### src/rtl/uart_receiver.sv
// uart_receiver: 8N1 UART receiver with centre sampling, framing-error detection
// and a one-entry valid/ready holding register for the received byte.
module uart_receiver #(
    parameter int CLKS_PER_BIT = 5208
) (
    input  logic       int_clk,
    input  logic       rst,
    input  logic       din,
    input  logic       rx_ready,
    output logic [7:0] rx_data,
    output logic       rx_valid,
    output logic       frame_err,
    output logic       overrun,
    output logic       green_LED,
    output logic       red_LED
);
    localparam int CW = $clog2(CLKS_PER_BIT);
    // The IDLE->START cycle already spends one clock of the half bit, so the
    // start-bit centre test lands one count early.
    localparam logic [CW-1:0] HALF_END = CW'(CLKS_PER_BIT / 2 - 2);
    localparam logic [CW-1:0] BIT_END  = CW'(CLKS_PER_BIT - 1);

    typedef enum logic [2:0] {IDLE, START, DATA, STOP, BREAK} state_e;

    state_e        state_q, state_d;
    logic [1:0]    sync_q, sync_d;
    logic [CW-1:0] cnt_q, cnt_d;
    logic [2:0]    idx_q, idx_d;
    logic [7:0]    shift_q, shift_d;
    logic [7:0]    data_q, data_d;
    logic          valid_q, valid_d;
    logic          ferr_q, ferr_d;
    logic          ovr_q, ovr_d;
    logic          red_q, red_d;
    logic          sdin, bit_end, stop_ok, stop_bad;

    assign sdin     = sync_q[1];
    assign bit_end  = cnt_q == BIT_END;
    assign stop_ok  = state_q == STOP && bit_end && sdin;
    assign stop_bad = state_q == STOP && bit_end && !sdin;

    always_ff @(posedge int_clk) begin
        if (rst) begin
            state_q <= IDLE;
            sync_q  <= 2'b11;
            cnt_q   <= '0;
            idx_q   <= '0;
            shift_q <= '0;
            data_q  <= '0;
            valid_q <= 1'b0;
            ferr_q  <= 1'b0;
            ovr_q   <= 1'b0;
            red_q   <= 1'b0;
        end else begin
            state_q <= state_d;
            sync_q  <= sync_d;
            cnt_q   <= cnt_d;
            idx_q   <= idx_d;
            shift_q <= shift_d;
            data_q  <= data_d;
            valid_q <= valid_d;
            ferr_q  <= ferr_d;
            ovr_q   <= ovr_d;
            red_q   <= red_d;
        end
    end

    always_comb begin
        state_d = state_q;
        case (state_q)
            IDLE:    state_d = sdin ? IDLE : START;
            START:   if (cnt_q == HALF_END) state_d = sdin ? IDLE : DATA;
            DATA:    if (bit_end && idx_q == 3'd7) state_d = STOP;
            STOP:    if (bit_end) state_d = sdin ? IDLE : BREAK;
            BREAK:   state_d = sdin ? IDLE : BREAK;
            default: state_d = IDLE;
        endcase
    end

    always_comb begin
        sync_d  = {sync_q[0], din};
        cnt_d   = (state_d != state_q || state_q == IDLE || state_q == BREAK || bit_end) ? '0 : cnt_q + 1'b1;
        idx_d   = state_q == START ? 3'd0 : (state_q == DATA && bit_end) ? idx_q + 3'd1 : idx_q;
        shift_d = shift_q;
        if (state_q == DATA && bit_end)
            shift_d[idx_q] = sdin;
        data_d  = stop_ok ? shift_q : data_q;
        valid_d = stop_ok || (valid_q && !rx_ready);
        ovr_d   = stop_ok && valid_q && !rx_ready;
        ferr_d  = stop_bad;
        red_d   = stop_bad || (red_q && !stop_ok);
    end

    always_comb begin
        rx_data   = data_q;
        rx_valid  = valid_q;
        frame_err = ferr_q;
        overrun   = ovr_q;
        green_LED = state_q != IDLE;
        red_LED   = red_q;
    end
endmodule

### config.mk
export PLATFORM = ihp-sg13g2
export DESIGN_NAME = uart_receiver
export DESIGN_NICKNAME = d
export VERILOG_FILES = /design/src/rtl/uart_receiver.sv
export SDC_FILE = /design/constraint.sdc
export NUM_CORES = 1
export LEC_CHECK = 0
export BUFFER_PORTS_ARGS = -buffer_cell sg13g2_buf_2
export CAP_MARGIN = 10
export CELL_PAD_IN_SITES_DETAIL_PLACEMENT = 1
export CELL_PAD_IN_SITES_GLOBAL_PLACEMENT = 1
export CORE_ASPECT_RATIO = 1.1
export CORE_MARGIN = 20
export CORE_UTILIZATION = 53
export CTS_BUF_LIST = sg13g2_buf_8
export CTS_CLUSTER_DIAMETER = 60
export DETAILED_ROUTE_END_ITERATION = 8
export PLACE_DENSITY_LB_ADDON = 0.1
export SETUP_SLACK_MARGIN = 0.02
export SYNTH_ARGS = -nofsm -noshare
export SYNTH_HDL_FRONTEND = slang
export SYNTH_SLANG_ARGS = --single-unit
### constraint.sdc
create_clock -name int_clk -period 2.8 [get_ports int_clk]
set_input_delay 0 -clock int_clk [delete_from_list [all_inputs] [get_ports int_clk]]
set_output_delay 0 -clock int_clk [all_outputs]
set_load 0.1 [all_outputs]
* Word level (Yosys, flattened, before mapping) *
Cells that the tools add are included.

storage, ports and cells
  output and inout bits = 13
  input port bits = 4
  logic and storage cells = 54
  register bits after elaboration = 41

operators by class
  $add $sub $neg = 2
  magnitude comparators = 2
  reductions and logical operators = 22
  muxes and demuxes = 10
  equal/unequal tests = 8

operators with widths
  kind                   number
  $pmux 3 s5             1
  $add 13x1->13 const B  1
  $eq 13x12->1 const B   1
  $eq 13x13->1 const B   1
  $mux 3                 4
  $logic_and 1x1->1      10
  $bwmux 8               1
  $eq 3x2->1 const B     2
  $eq 3x3->1 const B     2
  $logic_or 1x1->1       5
  $lt 3x4->1 const B     1
  $reduce_or 2->1        2
  $add 3x1->3 const B    1
  $demux 1 s3            1
  $eq 3x1->1 const B     1
  $ge 3x1->1 const B     1
  $logic_not 1->1        3
  $logic_not 3->1        1
  $ne 3x3->1             1
  $reduce_bool 3->1      1
  $mux 1                 2
  $mux 2                 1

* Depth between registers and ports, before layout *
Gate-level depths: netlist of the first run.

  word-level depth = 9
  mapped depth = 7
  mapped depth without buffers = 5

* Worst setup path before layout of the first run *
Ideal clock, no wire load.

  kind = reg2reg
  start = register cnt_q[8]
  end = register data_q[0] (netlist: rx_data[0])
  cell stages (with the launch flop) = 7
  arrival = 1072 ps
  path slack = 1603 ps
  buffers on the path = 1
  clock period less this slack = 1197 ps
  cell sequence = dfrbpq_1 -> or4_1 -> nor3_2 -> nand4_1 -> buf_4 -> mux2_1 -> nor2b_1

on the way
  word-level cells in the longest chain between the ends = 3

ends and longest elaborated chain
  what                            line  source
  from (decl)                     27    logic [CW-1:0] cnt_q, cnt_d;
  from (signal assigned)          57    cnt_q <= cnt_d;
  $eq 13x13->1                    38    assign bit_end = cnt_q == BIT_END;
  $logic_and 1x1->1 (2 in a row)  39    assign stop_ok = state_q == STOP && bit_end && sdin;
  to (signal assigned)            60    data_q <= data_d;
  to (decl)                       30    logic [7:0] data_q, data_d;

Every way passes these cells.
A chain may end at the register's enable or synchronous reset.

* Final worst setup path of the first run *
  start = register cnt_q[8]
  end = register data_q[4] (netlist: rx_data[4])

Same word-level chain as after synthesis.

==> results by group, run 1 <==
Routing
  • Final ANT Viol Nets: 0
  • Final WL: between 6000 and 7000 um
  • Routed via count: 1590
  • Drt drc: 0
  • Pre-antenna DRT Iters: 4
  • DR vias/cell: between 5 and 6
  • Iteration-0 DRC Markers: 84
  • Drt wl/cell: between 20 and 25 um

Power and ir drop
  • VDD IR max: 1.93 mV
  • Pleak: approximately 130 nW
  • Total power: roughly 1.2 mW
  • Pwr dens: 273 nW/um^2

GRT
  • Vias in the first global route: between 1500 and 2000
  • Initial antenna violation count: 0
  • Total track usage: 6.42%
  • Wire length of the first global-routing pass: approximately 11000 um
  • Total congestion overflow: 0
  • Pin count of the biggest net entering global routing: 9

Worst setup path
  • WP data arrival: 1.73 ns
  • Critical path's largest stage delay: 0.36 ns
  • Worst path cell trace: or4_1 > nor3_2 > nand4_1 > buf_1 > mux2_1 > nor2b_1
  • Reg2reg path depth: 6
  • R2R setup slack: ~1.1 ns
  • Slowest-stage cell, CP: nand4_1
  • Crit path depth: 6
  • Critical path origin: cnt_q[8]
  • Worst reg2reg path startpoint: cnt_q[8]
  • Crit path buf inv count: 1
  • Crit-path max FO: 8
  • Top delay family on crit path: simple AND/OR/NAND/NOR gates
  • Critical Path Sink Type: register
  • Setup crit end: rx_data[4]
  • WS Path Type: register to register
  • CP Launch Type: register
  • Worst Path Required: 2.84 ns
  • Critical R2R Capture: rx_data[4]

Die
  • # Taps: 0
  • Initial core utilization: 56.9%
  • I/O pin count: 17
  • Core Footprint: about 6700 sq um
  • Die area: roughly 16000 sq um
  • FP Rows: 22
  • Die W: 121 um
  • Die Span Y: 129 um

Placement
  • IO Port Bufs: 16
  • Dpl ws: around 1.2 ns
  • Post-DP HPWL: between 4000 and 5000 um
  • Placed Area: between 4000 and 5000 sq um
  • GP Congestion: approximately 0.45
  • Dpl cells: between 200 and 300

Timing
  • Final Slew Violations: 0
  • Period Utilization, post-route: between 60% and 70%
  • Min Clock Period, post-route: 1.69 ns
  • Slew headroom: 86.9%
  • Final-report hold violation count: 0
  • Pins over their fanout limit: 0
  • Hold Worst Slack: around 0.064 ns
  • RSZ-0062 raised after global routing: no
  • Finish-stage setup viols: 0
  • Post-route setup TNS: 0 ns
  • Setup slack after layout: between 1 and 1.5 ns
  • FMAX: 590 MHz
  • Max Clock Skew: ~0.0034 ns
  • Pin slew with the least headroom to its limit: 0.328 ns

Hold path
  • Hold Path Class: primary input to register
  • Hold wc startpoint: rst

Logic synthesis
  • Syn avg cell area: between 15 and 20 sq um
  • Sequential-to-total area share from yosys stat: 53.0%
  • Cells after Synth: around 210
  • Synth unique cells: 29
  • Synth Warn #: 1
  • Predominant post-synthesis flop cell: dfrbpq_1
  • Post-synthesis register bit count: around 40
  • Mapped cell area: 3790 sq um

Final layout
  • Most frequent cells in the layout: dfrbpq_1 (41), tiehi (41), nor2_1 (21)
  • Area grow syn2layout: 18.4%
  • Final Core Density: 67.3%
  • Final Instance Area: ~4500 sq um
  • Diode count: 0
  • Final cell count without fillers: 285
  • Final nets: between 200 and 300
  • Share of cells above drive strength 1: 10.9%
  • Fillers: 439

Clock tree
  • CTS Buf Count: 9
  • CTS tree: built
  • Htree depth: 3
  • CTS root buf: buf_8
  • CTS resizes: 0
  • Clk sink count: slightly above 40
  • Clock buffer depth: 2
  • Clock Latency Late Sink: around 0.17 ns
  • Worst-path clk slew: ~0.030 ns

Run status
  • Outcome: completed

Run
  • Max_cap viols: 0
==> logic make-up after synthesis <==
kind of cell | after synthesis | share of synthesized area [%]
xor+xnor | 12 | 4.60
other cells | 1 | 0.191
flops | 41 | 53.0
buf+inv | 16 | 3.02
mux | 17 | 8.14
simple gates | 108 | 27.0
compound gates | 16 | 4.02
==> worst min path at each step <==
stage,to,slack [ns],cells past startpoint
2_1_floorplan,sync_q[0],0.11,1
3_3_place_gp,sync_q[0],0.17,2
3_5_place_dp,sync_q[0],0.17,2
4_1_cts,state_q[1],0.07,3
5_1_grt,state_q[1],0.07,3
6_report,state_q[1],0.06,3
==> Yosys cell counts (2+ instances only) <==
cell type / n / area share [%]
nor2b_1: 17 / 4.1
or2_1: 4 / 0.96
xnor2_1: 5 / 1.9
a21oi_1: 10 / 2.4
and2_1: 7 / 1.7
buf_1: 6 / 1.1
nor2_1: 21 / 4.0
nand3_1: 7 / 1.7
or4_1: 2 / 0.77
nand2b_1: 7 / 1.7
nor4_2: 4 / 2.3
nand4_1: 9 / 2.6
inv_1: 7 / 1.0
nor4_1: 2 / 0.57
xor2_1: 7 / 2.7
nand2_1: 14 / 2.7
mux2_1: 17 / 8.1
buf_2: 2 / 0.48
o21ai_1: 4 / 0.96
nor3_1: 8 / 1.9
or3_1: 3 / 1.0
dfrbpq_1: 41 / 53
==> report_power, final <==
part           internal [mW]  switching, mW
sequential             0.793        0.00153
clock                  0.244          0.160
combinational        0.00666         0.0193
==> state kept, by name (all words and copies together), names as in the netlist <==
name       cells
red_LED        1
sync_q         2
cnt_q         13
state_q        3
rx_data        8
rx_valid       1
overrun        1
shift_q        8
frame_err      1
idx_q          3
==> layer usage <==
metal | routed length, um | vias to the layer above | global-route usage, %
Metal5 | 0 | - | 0
Metal4 | 188 | 0 | 0
Metal3 | 2290 | 29 | 7.95
Metal2 | 4290 | 710 | 19.2
Metal1 | - | 851 | -
==> cell type report <==
cell class	count	area, sq um	share of cell area, %
multi-input combinational	153	1660	37.0
sequential	41	2010	44.7
clock inverter	7	38.1	0.849
clock buffer	9	212	4.73
timing repair buffer	27	234	5.21
inverter	7	38.1	0.849
tie	41	298	6.63
==> worst reg2reg max path: stages (launching register included) <==
cell and delay (ns):
dfrbpq_1 0.24, or4_1 0.26, nor3_2 0.19, nand4_1 0.36, buf_1 0.23, mux2_1 0.17
nor2b_1 0.11
==> timing repair <==
item	in CTS	in global routing
hold endpoints to repair	1	0
setup buffers	0	0
hold buffers	1	0
Power figures use the tool's default switching activity.
==> inputs of run 2 (changes only) <==
ABC_AREA = 1   (was default)
CORE_UTILIZATION = 43   (was 53)
clock period = 1.5 ns   (was 2.8 ns; I/O delays follow)
==> run 2 against run 1 <==
Area after synthesis fell by 6.0%. Largest cell class unchanged. Sequential share of layout area rose by 0.60 points. Clock power rose by 86%. Synthesized cell count rose by 10%. Hold slack improved by 0.22 ns.
==> results by group, run 2 <==
Run status
  • Outcome: completed

Logic synthesis
  • Yosys top cell area share: 56.4% (+3.4 points)
  • Sequential-to-total area share from yosys stat: 56.4% (+3.4 points)
  • Predominant post-synthesis flop cell: dfrbpq_1
  • Syn avg cell area: 15.4 sq um (-15%)
  • Post-synth top area cell: dfrbpq_1
  • Synth Warn #: 1 (unchanged)
  • Synth unique cells: 20 (-31%)
  • Post-synth top cells: dfrbpq_1 (41), nand2_1 (37), inv_1 (36)
  • Post-synthesis register bit count: 41 (unchanged)
  • Mapped cell area: 3560 sq um (-6.0%)
  • Most frequent cell after synthesis: dfrbpq_1
  • Cells after Synth: 232 (+10%)
  • Area contributors post-synth: dfrbpq_1 (56%), nand2_1 (7.5%), nor2_1 (6.3%)

Die
  • Initial core utilization: 45.4% (-11 points)
  • Core Footprint: 7840 sq um (+18%)
  • Die Span Y: 135 um (+5.3%)
  • # Taps: 0 (unchanged)
  • FP Rows: 24 (+9.1%)
  • I/O pin count: 17 (unchanged)
  • Die W: 127 um (+5.1%)
  • Die area: 17200 sq um (+11%)

Clock tree
  • Clk sink count: 41 (unchanged)
  • CTS root buf: buf_8
  • Clock Latency Late Sink: 0.17 ns (about the same)
  • Htree depth: 3 (unchanged)
  • Worst-path clk slew: 0.03 ns (about the same)
  • Clock buffer depth: 2 (unchanged)
  • CTS tree: built
  • CTS Buf Count: 9 (unchanged)

Routing
  • Final ANT Viol Nets: 0 (unchanged)
  • Final WL: 5810 um (-14%)
  • Drt drc: 0 (unchanged)
  • Drt wl/cell: 18.2 um (-23%)
  • DR vias/cell: 4.89 (-12%)
  • Iteration-0 DRC Markers: 35 (-58%)
  • Routed via count: 1560 (-1.9%)
  • Pre-antenna DRT Iters: 4 (unchanged)

Final layout
  • Fillers: 559 (+27%)
  • Register Area: 2010 sq um (unchanged)
  • Most common cell after layout, fill and taps aside: inv_1
  • Area grow syn2layout: 24.4%
  • Final Instance Area: 4430 sq um (-1.3%)
  • Final Core Density: 56.5% (-11 points)
  • Share of cells above drive strength 1: 11.9% (+1.0 points)
  • Final nets: 318 (+12%)
  • Max reg flops: 13 (unchanged)
  • Multi-input logic area: 1360 sq um (-18%)
  • Diode count: 0 (unchanged)
  • Most frequent cells in the layout: inv_1 (43), dfrbpq_1 (41), tiehi (41)
  • Biggest register: cnt_q

Worst setup path
  • Worst Path Required: 1.53 ns (-1.31 ns)
  • Setup crit end: rx_data[3]
  • WP data arrival: 1.39 ns (-0.34 ns)
  • Crit path depth: 14 (+8)
  • Worst path cell trace: inv_1 > nand2_1 > nor2_1 > nand2_1 > nor2b_1 > nand2_1 > nor2b_1 > inv_1 > nor2_1 > inv_1 > nor2_2 > buf_8 > nand2_1 > o21ai_1
  • Crit path buf inv count: 4 (+3)
  • Reg2reg path depth: 14 (+8)
  • Critical R2R Capture: rx_data[3]
  • WS Path Type: register to register
  • Worst reg2reg path startpoint: cnt_q[5]
  • Critical Path Sink Type: register
  • CP Launch Type: register
  • Top cell by count, worst path: nand2_1
  • Crit-path max FO: 7 (-1)
  • Critical path's largest stage delay: 0.22 ns (-0.14 ns)
  • Critical path origin: cnt_q[5]
  • Slowest-stage cell, CP: dfrbpq_1
  • Top delay family on crit path: simple AND/OR/NAND/NOR gates
  • R2R setup slack: 0.14 ns (-0.97 ns)

Timing
  • Slew headroom: 90.7% (+3.8 points)
  • Post-route setup TNS: 0 ns (unchanged)
  • Period Utilization, post-route: 90.9% (+30 points)
  • FMAX: 734 MHz (+24%)
  • Final-report hold violation count: 0 (unchanged)
  • Pin slew with the least headroom to its limit: 0.234 ns (-0.0946 ns)
  • Min Clock Period, post-route: 1.36 ns (-0.331 ns)
  • Hold Worst Slack: 0.283 ns (+0.219 ns)
  • RSZ-0062 raised after global routing: yes
  • Final Slew Violations: 0 (unchanged)
  • Pins over their fanout limit: 0 (unchanged)
  • Max Clock Skew: 0.00377 ns (+0.000328 ns)
  • Finish-stage setup viols: 0 (unchanged)

GRT
  • Vias in the first global route: 1652 (-2.7%)
  • Total congestion overflow: 0 (unchanged)
  • Initial antenna violation count: 0 (unchanged)
  • Wire length of the first global-routing pass: 9600 um (-12%)
  • Total track usage: 4.97% (-1.5 points)
  • Pin count of the biggest net entering global routing: 9 (unchanged)

Placement
  • IO Port Bufs: 16 (unchanged)
  • GP Congestion: 0.462 (+2.0%)
  • Placed Area: 4080 sq um (-3.4%)
  • Post-DP HPWL: 4470 um (-9.9%)

Power and ir drop
  • Pleak: 197 nW (+57%)
  • VDD IR max: 4.67 mV (+140%)
  • Pwr dens: 517 nW/um^2 (+89%)
  • Total power: 2.29 mW (+87%)

Run
  • Max_cap viols: 0 (unchanged)

Hold path
  • Hold Path Class: register to register
==> run 2: changes by cell type after synthesis, moves of 4 or more <==
cell / before / now
inv_1: 7 / 36
nand2_1: 14 / 37
mux2_1: 17 / 0
o21ai_1: 4 / 19
nor2_1: 21 / 31
nor2b_1: 17 / 8
nor3_1: 8 / 17
and2_1: 7 / 0
buf_1: 6 / 1
nand4_1: 9 / 4
xor2_1: 7 / 2
nor4_2: 4 / 0
or2_1: 4 / 0
==> run 2: area by class of cell <==
class                      count  share of cell area, %
clock buffer                   9                   4.79
clock inverter                 7                  0.860
inverter                      37                   4.59
multi-input combinational    152                   30.6
sequential                    41                   45.4
tie                           41                   6.72
timing repair buffer          32                   7.05
==> run 2: repair_timing <==
item,in CTS,in global routing
hold buffers,3,0
endpoints found under the setup margin,0,25
setup buffers,0,2
hold endpoints to repair,6,0
gates resized for setup,0,3
==> run 2: per-layer routing <==
layer   vias to the layer above  wire length [um]  share of wire (%)  global-route usage (%)
Metal1                      895                 -                  -                       -
Metal2                      665              3640                 63                    14.3
Metal3                        0              2160                 37                    6.65
Metal4                        0                 0                  0                       0
Metal5                        -                 0                  0                       0
==> run 2: logic make-up (layout without fill, tap and decap cells) <==
kind of cell | count (synthesis) | in the layout | share of synthesized area [%]
AND/OR/NAND/NOR | 118 | 118 | 27.8
flip-flops | 41 | 41 | 56.4
buffers and inverters | 38 | 85 | 5.91
AO/OA/AOI/OAI | 27 | 27 | 6.88
XOR/XNOR | 7 | 7 | 2.85
other | 1 | 41 | 0.204
==> run 2: how the worst min path moves through the flow <==
stage / cells after the start / endpoint / startpoint / slack, ns
finish: 1 / sync_q[1] / sync_q[0] / 0.28
global route: 1 / sync_q[1] / sync_q[0] / 0.30
CTS: 1 / sync_q[1] / sync_q[0] / 0.29
detailed placement: 2 / overrun / rx_ready / 0.13
global placement: 2 / overrun / rx_ready / 0.13
floorplan: 1 / state_q[0] / rst / 0.05
==> run 2: power by group <==
| part | internal, mW | total (mW) | switching (mW) |
|---|---|---|---|
| Clock | 0.455 | 0.752 | 0.297 |
| Sequential | 1.48 | 1.48 | 0.00201 |
| Combinational | 0.0152 | 0.0541 | 0.0389 |
| Total | 1.95 | 2.29 | 0.338 |
==> run 2: through the flow <==
| stage | cells | setup WS [ns] |
|---|---|---|
| 2_1_floorplan | 272 | 0.138 |
| 3_3_place_gp | 298 | 0.0704 |
| 3_5_place_dp | 298 | 0.0442 |
| 4_1_cts | 317 | 0.0287 |
| 5_1_grt | 319 | -0.0288 |
| 6_report | 319 | 0.137 |
==> inputs of run 3 (changes only) <==
CORE_UTILIZATION = 51   (was 43)
clock period = 1.75 ns   (was 1.5 ns; I/O delays follow)
==> run 3 against run 2 <==
Die area shrank 11%. Worst setup slack gained 0.080 ns. Maximum frequency shrank 11%. Largest cell class unchanged.
==> results by group, run 3 (synthesized netlist as in run 2, its figures left out) <==
Clock tree
  • Worst-path clk slew: 0.03 ns (about the same)
  • CTS resizes: 0 (unchanged)
  • CTS root buf: buf_8
  • CTS tree: built
  • Clock Latency Late Sink: 0.17 ns (about the same)
  • Clk sink count: 41 (unchanged)
  • CTS Buf Count: 9 (unchanged)
  • Htree depth: 3 (unchanged)
  • Clock buffer depth: 2 (unchanged)

Die
  • # Taps: 0 (unchanged)
  • Die Span Y: 128 um (-5.8%)
  • Die area: 15300 sq um (-11%)
  • FP Rows: 22 (-8.3%)
  • Die W: 120 um (-5.6%)
  • I/O pin count: 17 (unchanged)
  • Core Footprint: 6590 sq um (-16%)
  • Initial core utilization: 54.1% (+8.6 points)

Placement
  • Placed Area: 4030 sq um (-1.2%)
  • Post-DP HPWL: 4600 um (+3.0%)
  • GP Congestion: 0.453 (-1.9%)
  • IO Port Bufs: 16 (unchanged)

Final layout
  • Most frequent cells in the layout: inv_1 (43), dfrbpq_1 (41), tiehi (41)
  • Most common cell after layout, fill and taps aside: inv_1
  • Register Area: 2010 sq um (unchanged)
  • Multi-input logic area: 1340 sq um (-1.6%)
  • Max reg flops: 13 (unchanged)
  • Biggest register: cnt_q
  • Share of cells above drive strength 1: 10.9% (-1.0 points)
  • Fillers: 461 (-18%)
  • Final nets: 312 (-1.9%)
  • Diode count: 0 (unchanged)
  • Final Core Density: 65.9% (+9.4 points)
  • Area grow syn2layout: 21.8%
  • Final Instance Area: 4340 sq um (-2.0%)

GRT
  • Pin count of the biggest net entering global routing: 9 (unchanged)
  • Vias in the first global route: 1709 (+3.5%)
  • Initial antenna violation count: 0 (unchanged)
  • Total track usage: 6.20% (+1.2 points)
  • Wire length of the first global-routing pass: 10200 um (+6.2%)
  • Total congestion overflow: 0 (unchanged)

Timing
  • FMAX: 652 MHz (-11%)
  • Final Slew Violations: 0 (unchanged)
  • Hold Worst Slack: 0.00987 ns (-0.274 ns)
  • Slew headroom: 90.4% (-0.29 points)
  • Period Utilization, post-route: 87.6% (-3.2 points)
  • Final-report hold violation count: 0 (unchanged)
  • Post-route setup TNS: 0 ns (unchanged)
  • Max Clock Skew: 0.00316 ns (-0.000612 ns)
  • Pin slew with the least headroom to its limit: 0.241 ns (+0.00720 ns)
  • Min Clock Period, post-route: 1.53 ns (+0.170 ns)
  • RSZ-0062 raised after global routing: no
  • Pins over their fanout limit: 0 (unchanged)
  • Finish-stage setup viols: 0 (unchanged)

Run status
  • Outcome: completed

Power and ir drop
  • Switching power share of the total: 14.8% (+0.015 points)
  • Combinational Power Share: 2.2% (-0.2 points)
  • Clock Power Share: 32.9% (about the same)
  • Internal Dissipation: 1.67 mW (-14%)
  • Seq pwr share: 64.9% (about the same)
  • Pleak: 124 nW (-37%)
  • Total power: 1.96 mW (-14%)
  • P_sw: 289 uW (-14%)
  • VDD IR max: 3.58 mV (-23%)
  • Pwr dens: 452 nW/um^2 (-13%)

Worst setup path
  • CP Launch Type: register
  • WS Path Type: register to register
  • Worst Path Required: 1.79 ns (+0.26 ns)
  • Crit-path max FO: 8 (+1)
  • WP data arrival: 1.57 ns (+0.18 ns)
  • Critical Path Sink Type: register

Routing
  • Metal2 wire length: 3660 um (+0.38%)
  • Final ANT Viol Nets: 0 (unchanged)
  • Drt drc: 0 (unchanged)
  • Drt wl/cell: 19.7 um (+8.1%)
  • WL Metal3: 2230 um (+3.3%)
  • Iteration-0 DRC Markers: 87 (+150%)
  • Max layer used: Metal4
  • Routed via count: 1641 (+5.2%)
  • Final WL: 6160 um (+6.1%)
  • DR vias/cell: 5.24 (+7.2%)
  • Routed wl Metal4: 267 um (+267 um)
  • Pre-antenna DRT Iters: 4 (unchanged)

Run
  • Max_cap viols: 0 (unchanged)

Hold path
  • Hold Path Class: primary input to register
[run 3: cell types whose count changed in the layout (fill, tap and decap cells not counted), sizes merged]
cell and delta:
buf -5, dlygate4sd3 -1
[run 3: worst paths after layout]
kind,from,end,slack [ns],depth (start not counted)
max reg2reg,cnt_q[0],cnt_q[7],0.22,10
max,cnt_q[0],cnt_q[7],0.22,10
min reg2reg,sync_q[0],sync_q[1],0.26,1
min,din,sync_q[0],0.01,2
[run 3: worst max-delay path, cell delays in order (launching register included)]
cell,delay [ns]
dfrbpq_1,0.23
nand3_1,0.10
buf_4,0.10
nor2_1,0.11
nand4_1,0.24
nor3_2,0.14
nor3_1,0.07
nor2_2,0.12
inv_2,0.06
buf_1,0.14
nor2_1,0.08
[run 3: stage by stage]
| stage | instances | setup slack [ns] |
|---|---|---|
| 2_1_floorplan | 272 | 0.388 |
| 3_3_place_gp | 292 | 0.249 |
| 3_5_place_dp | 292 | 0.0950 |
| 4_1_cts | 310 | 0.0472 |
| 5_1_grt | 313 | 0.0348 |
| 6_report | 313 | 0.216 |
[run 3: cell type report]
class / instances / area share [%]
timing repair buffer: 26 / 5.60
clock inverter: 7 / 0.878
inverter: 37 / 4.68
clock buffer: 9 / 4.89
multi-input combinational: 152 / 30.8
tie: 41 / 6.86
sequential: 41 / 46.3
[run 3: layer usage]
layer,track usage (%),vias up
Metal4,0.0636,0
Metal3,7.78,36
Metal1,-,882
Metal2,18.4,723
Metal5,0,-
[run 3: power groups by stage]
stage	logic, mW	registers, mW	clock network (mW)
2_1_floorplan	0.0277	1.28	0
3_3_place_gp	0.0383	1.28	0
3_5_place_dp	0.0393	1.28	0
4_1_cts	0.0424	1.27	0.656
5_1_grt	0.0501	1.27	0.693
6_report	0.0439	1.27	0.644
[run 3: timing repair]
action | 4_1_cts | 5_1_grt
hold buffers | 2 | 0
endpoints found under the hold margin | 2 | 0
setup buffers | 0 | 3
endpoints found under the setup margin | 0 | 20
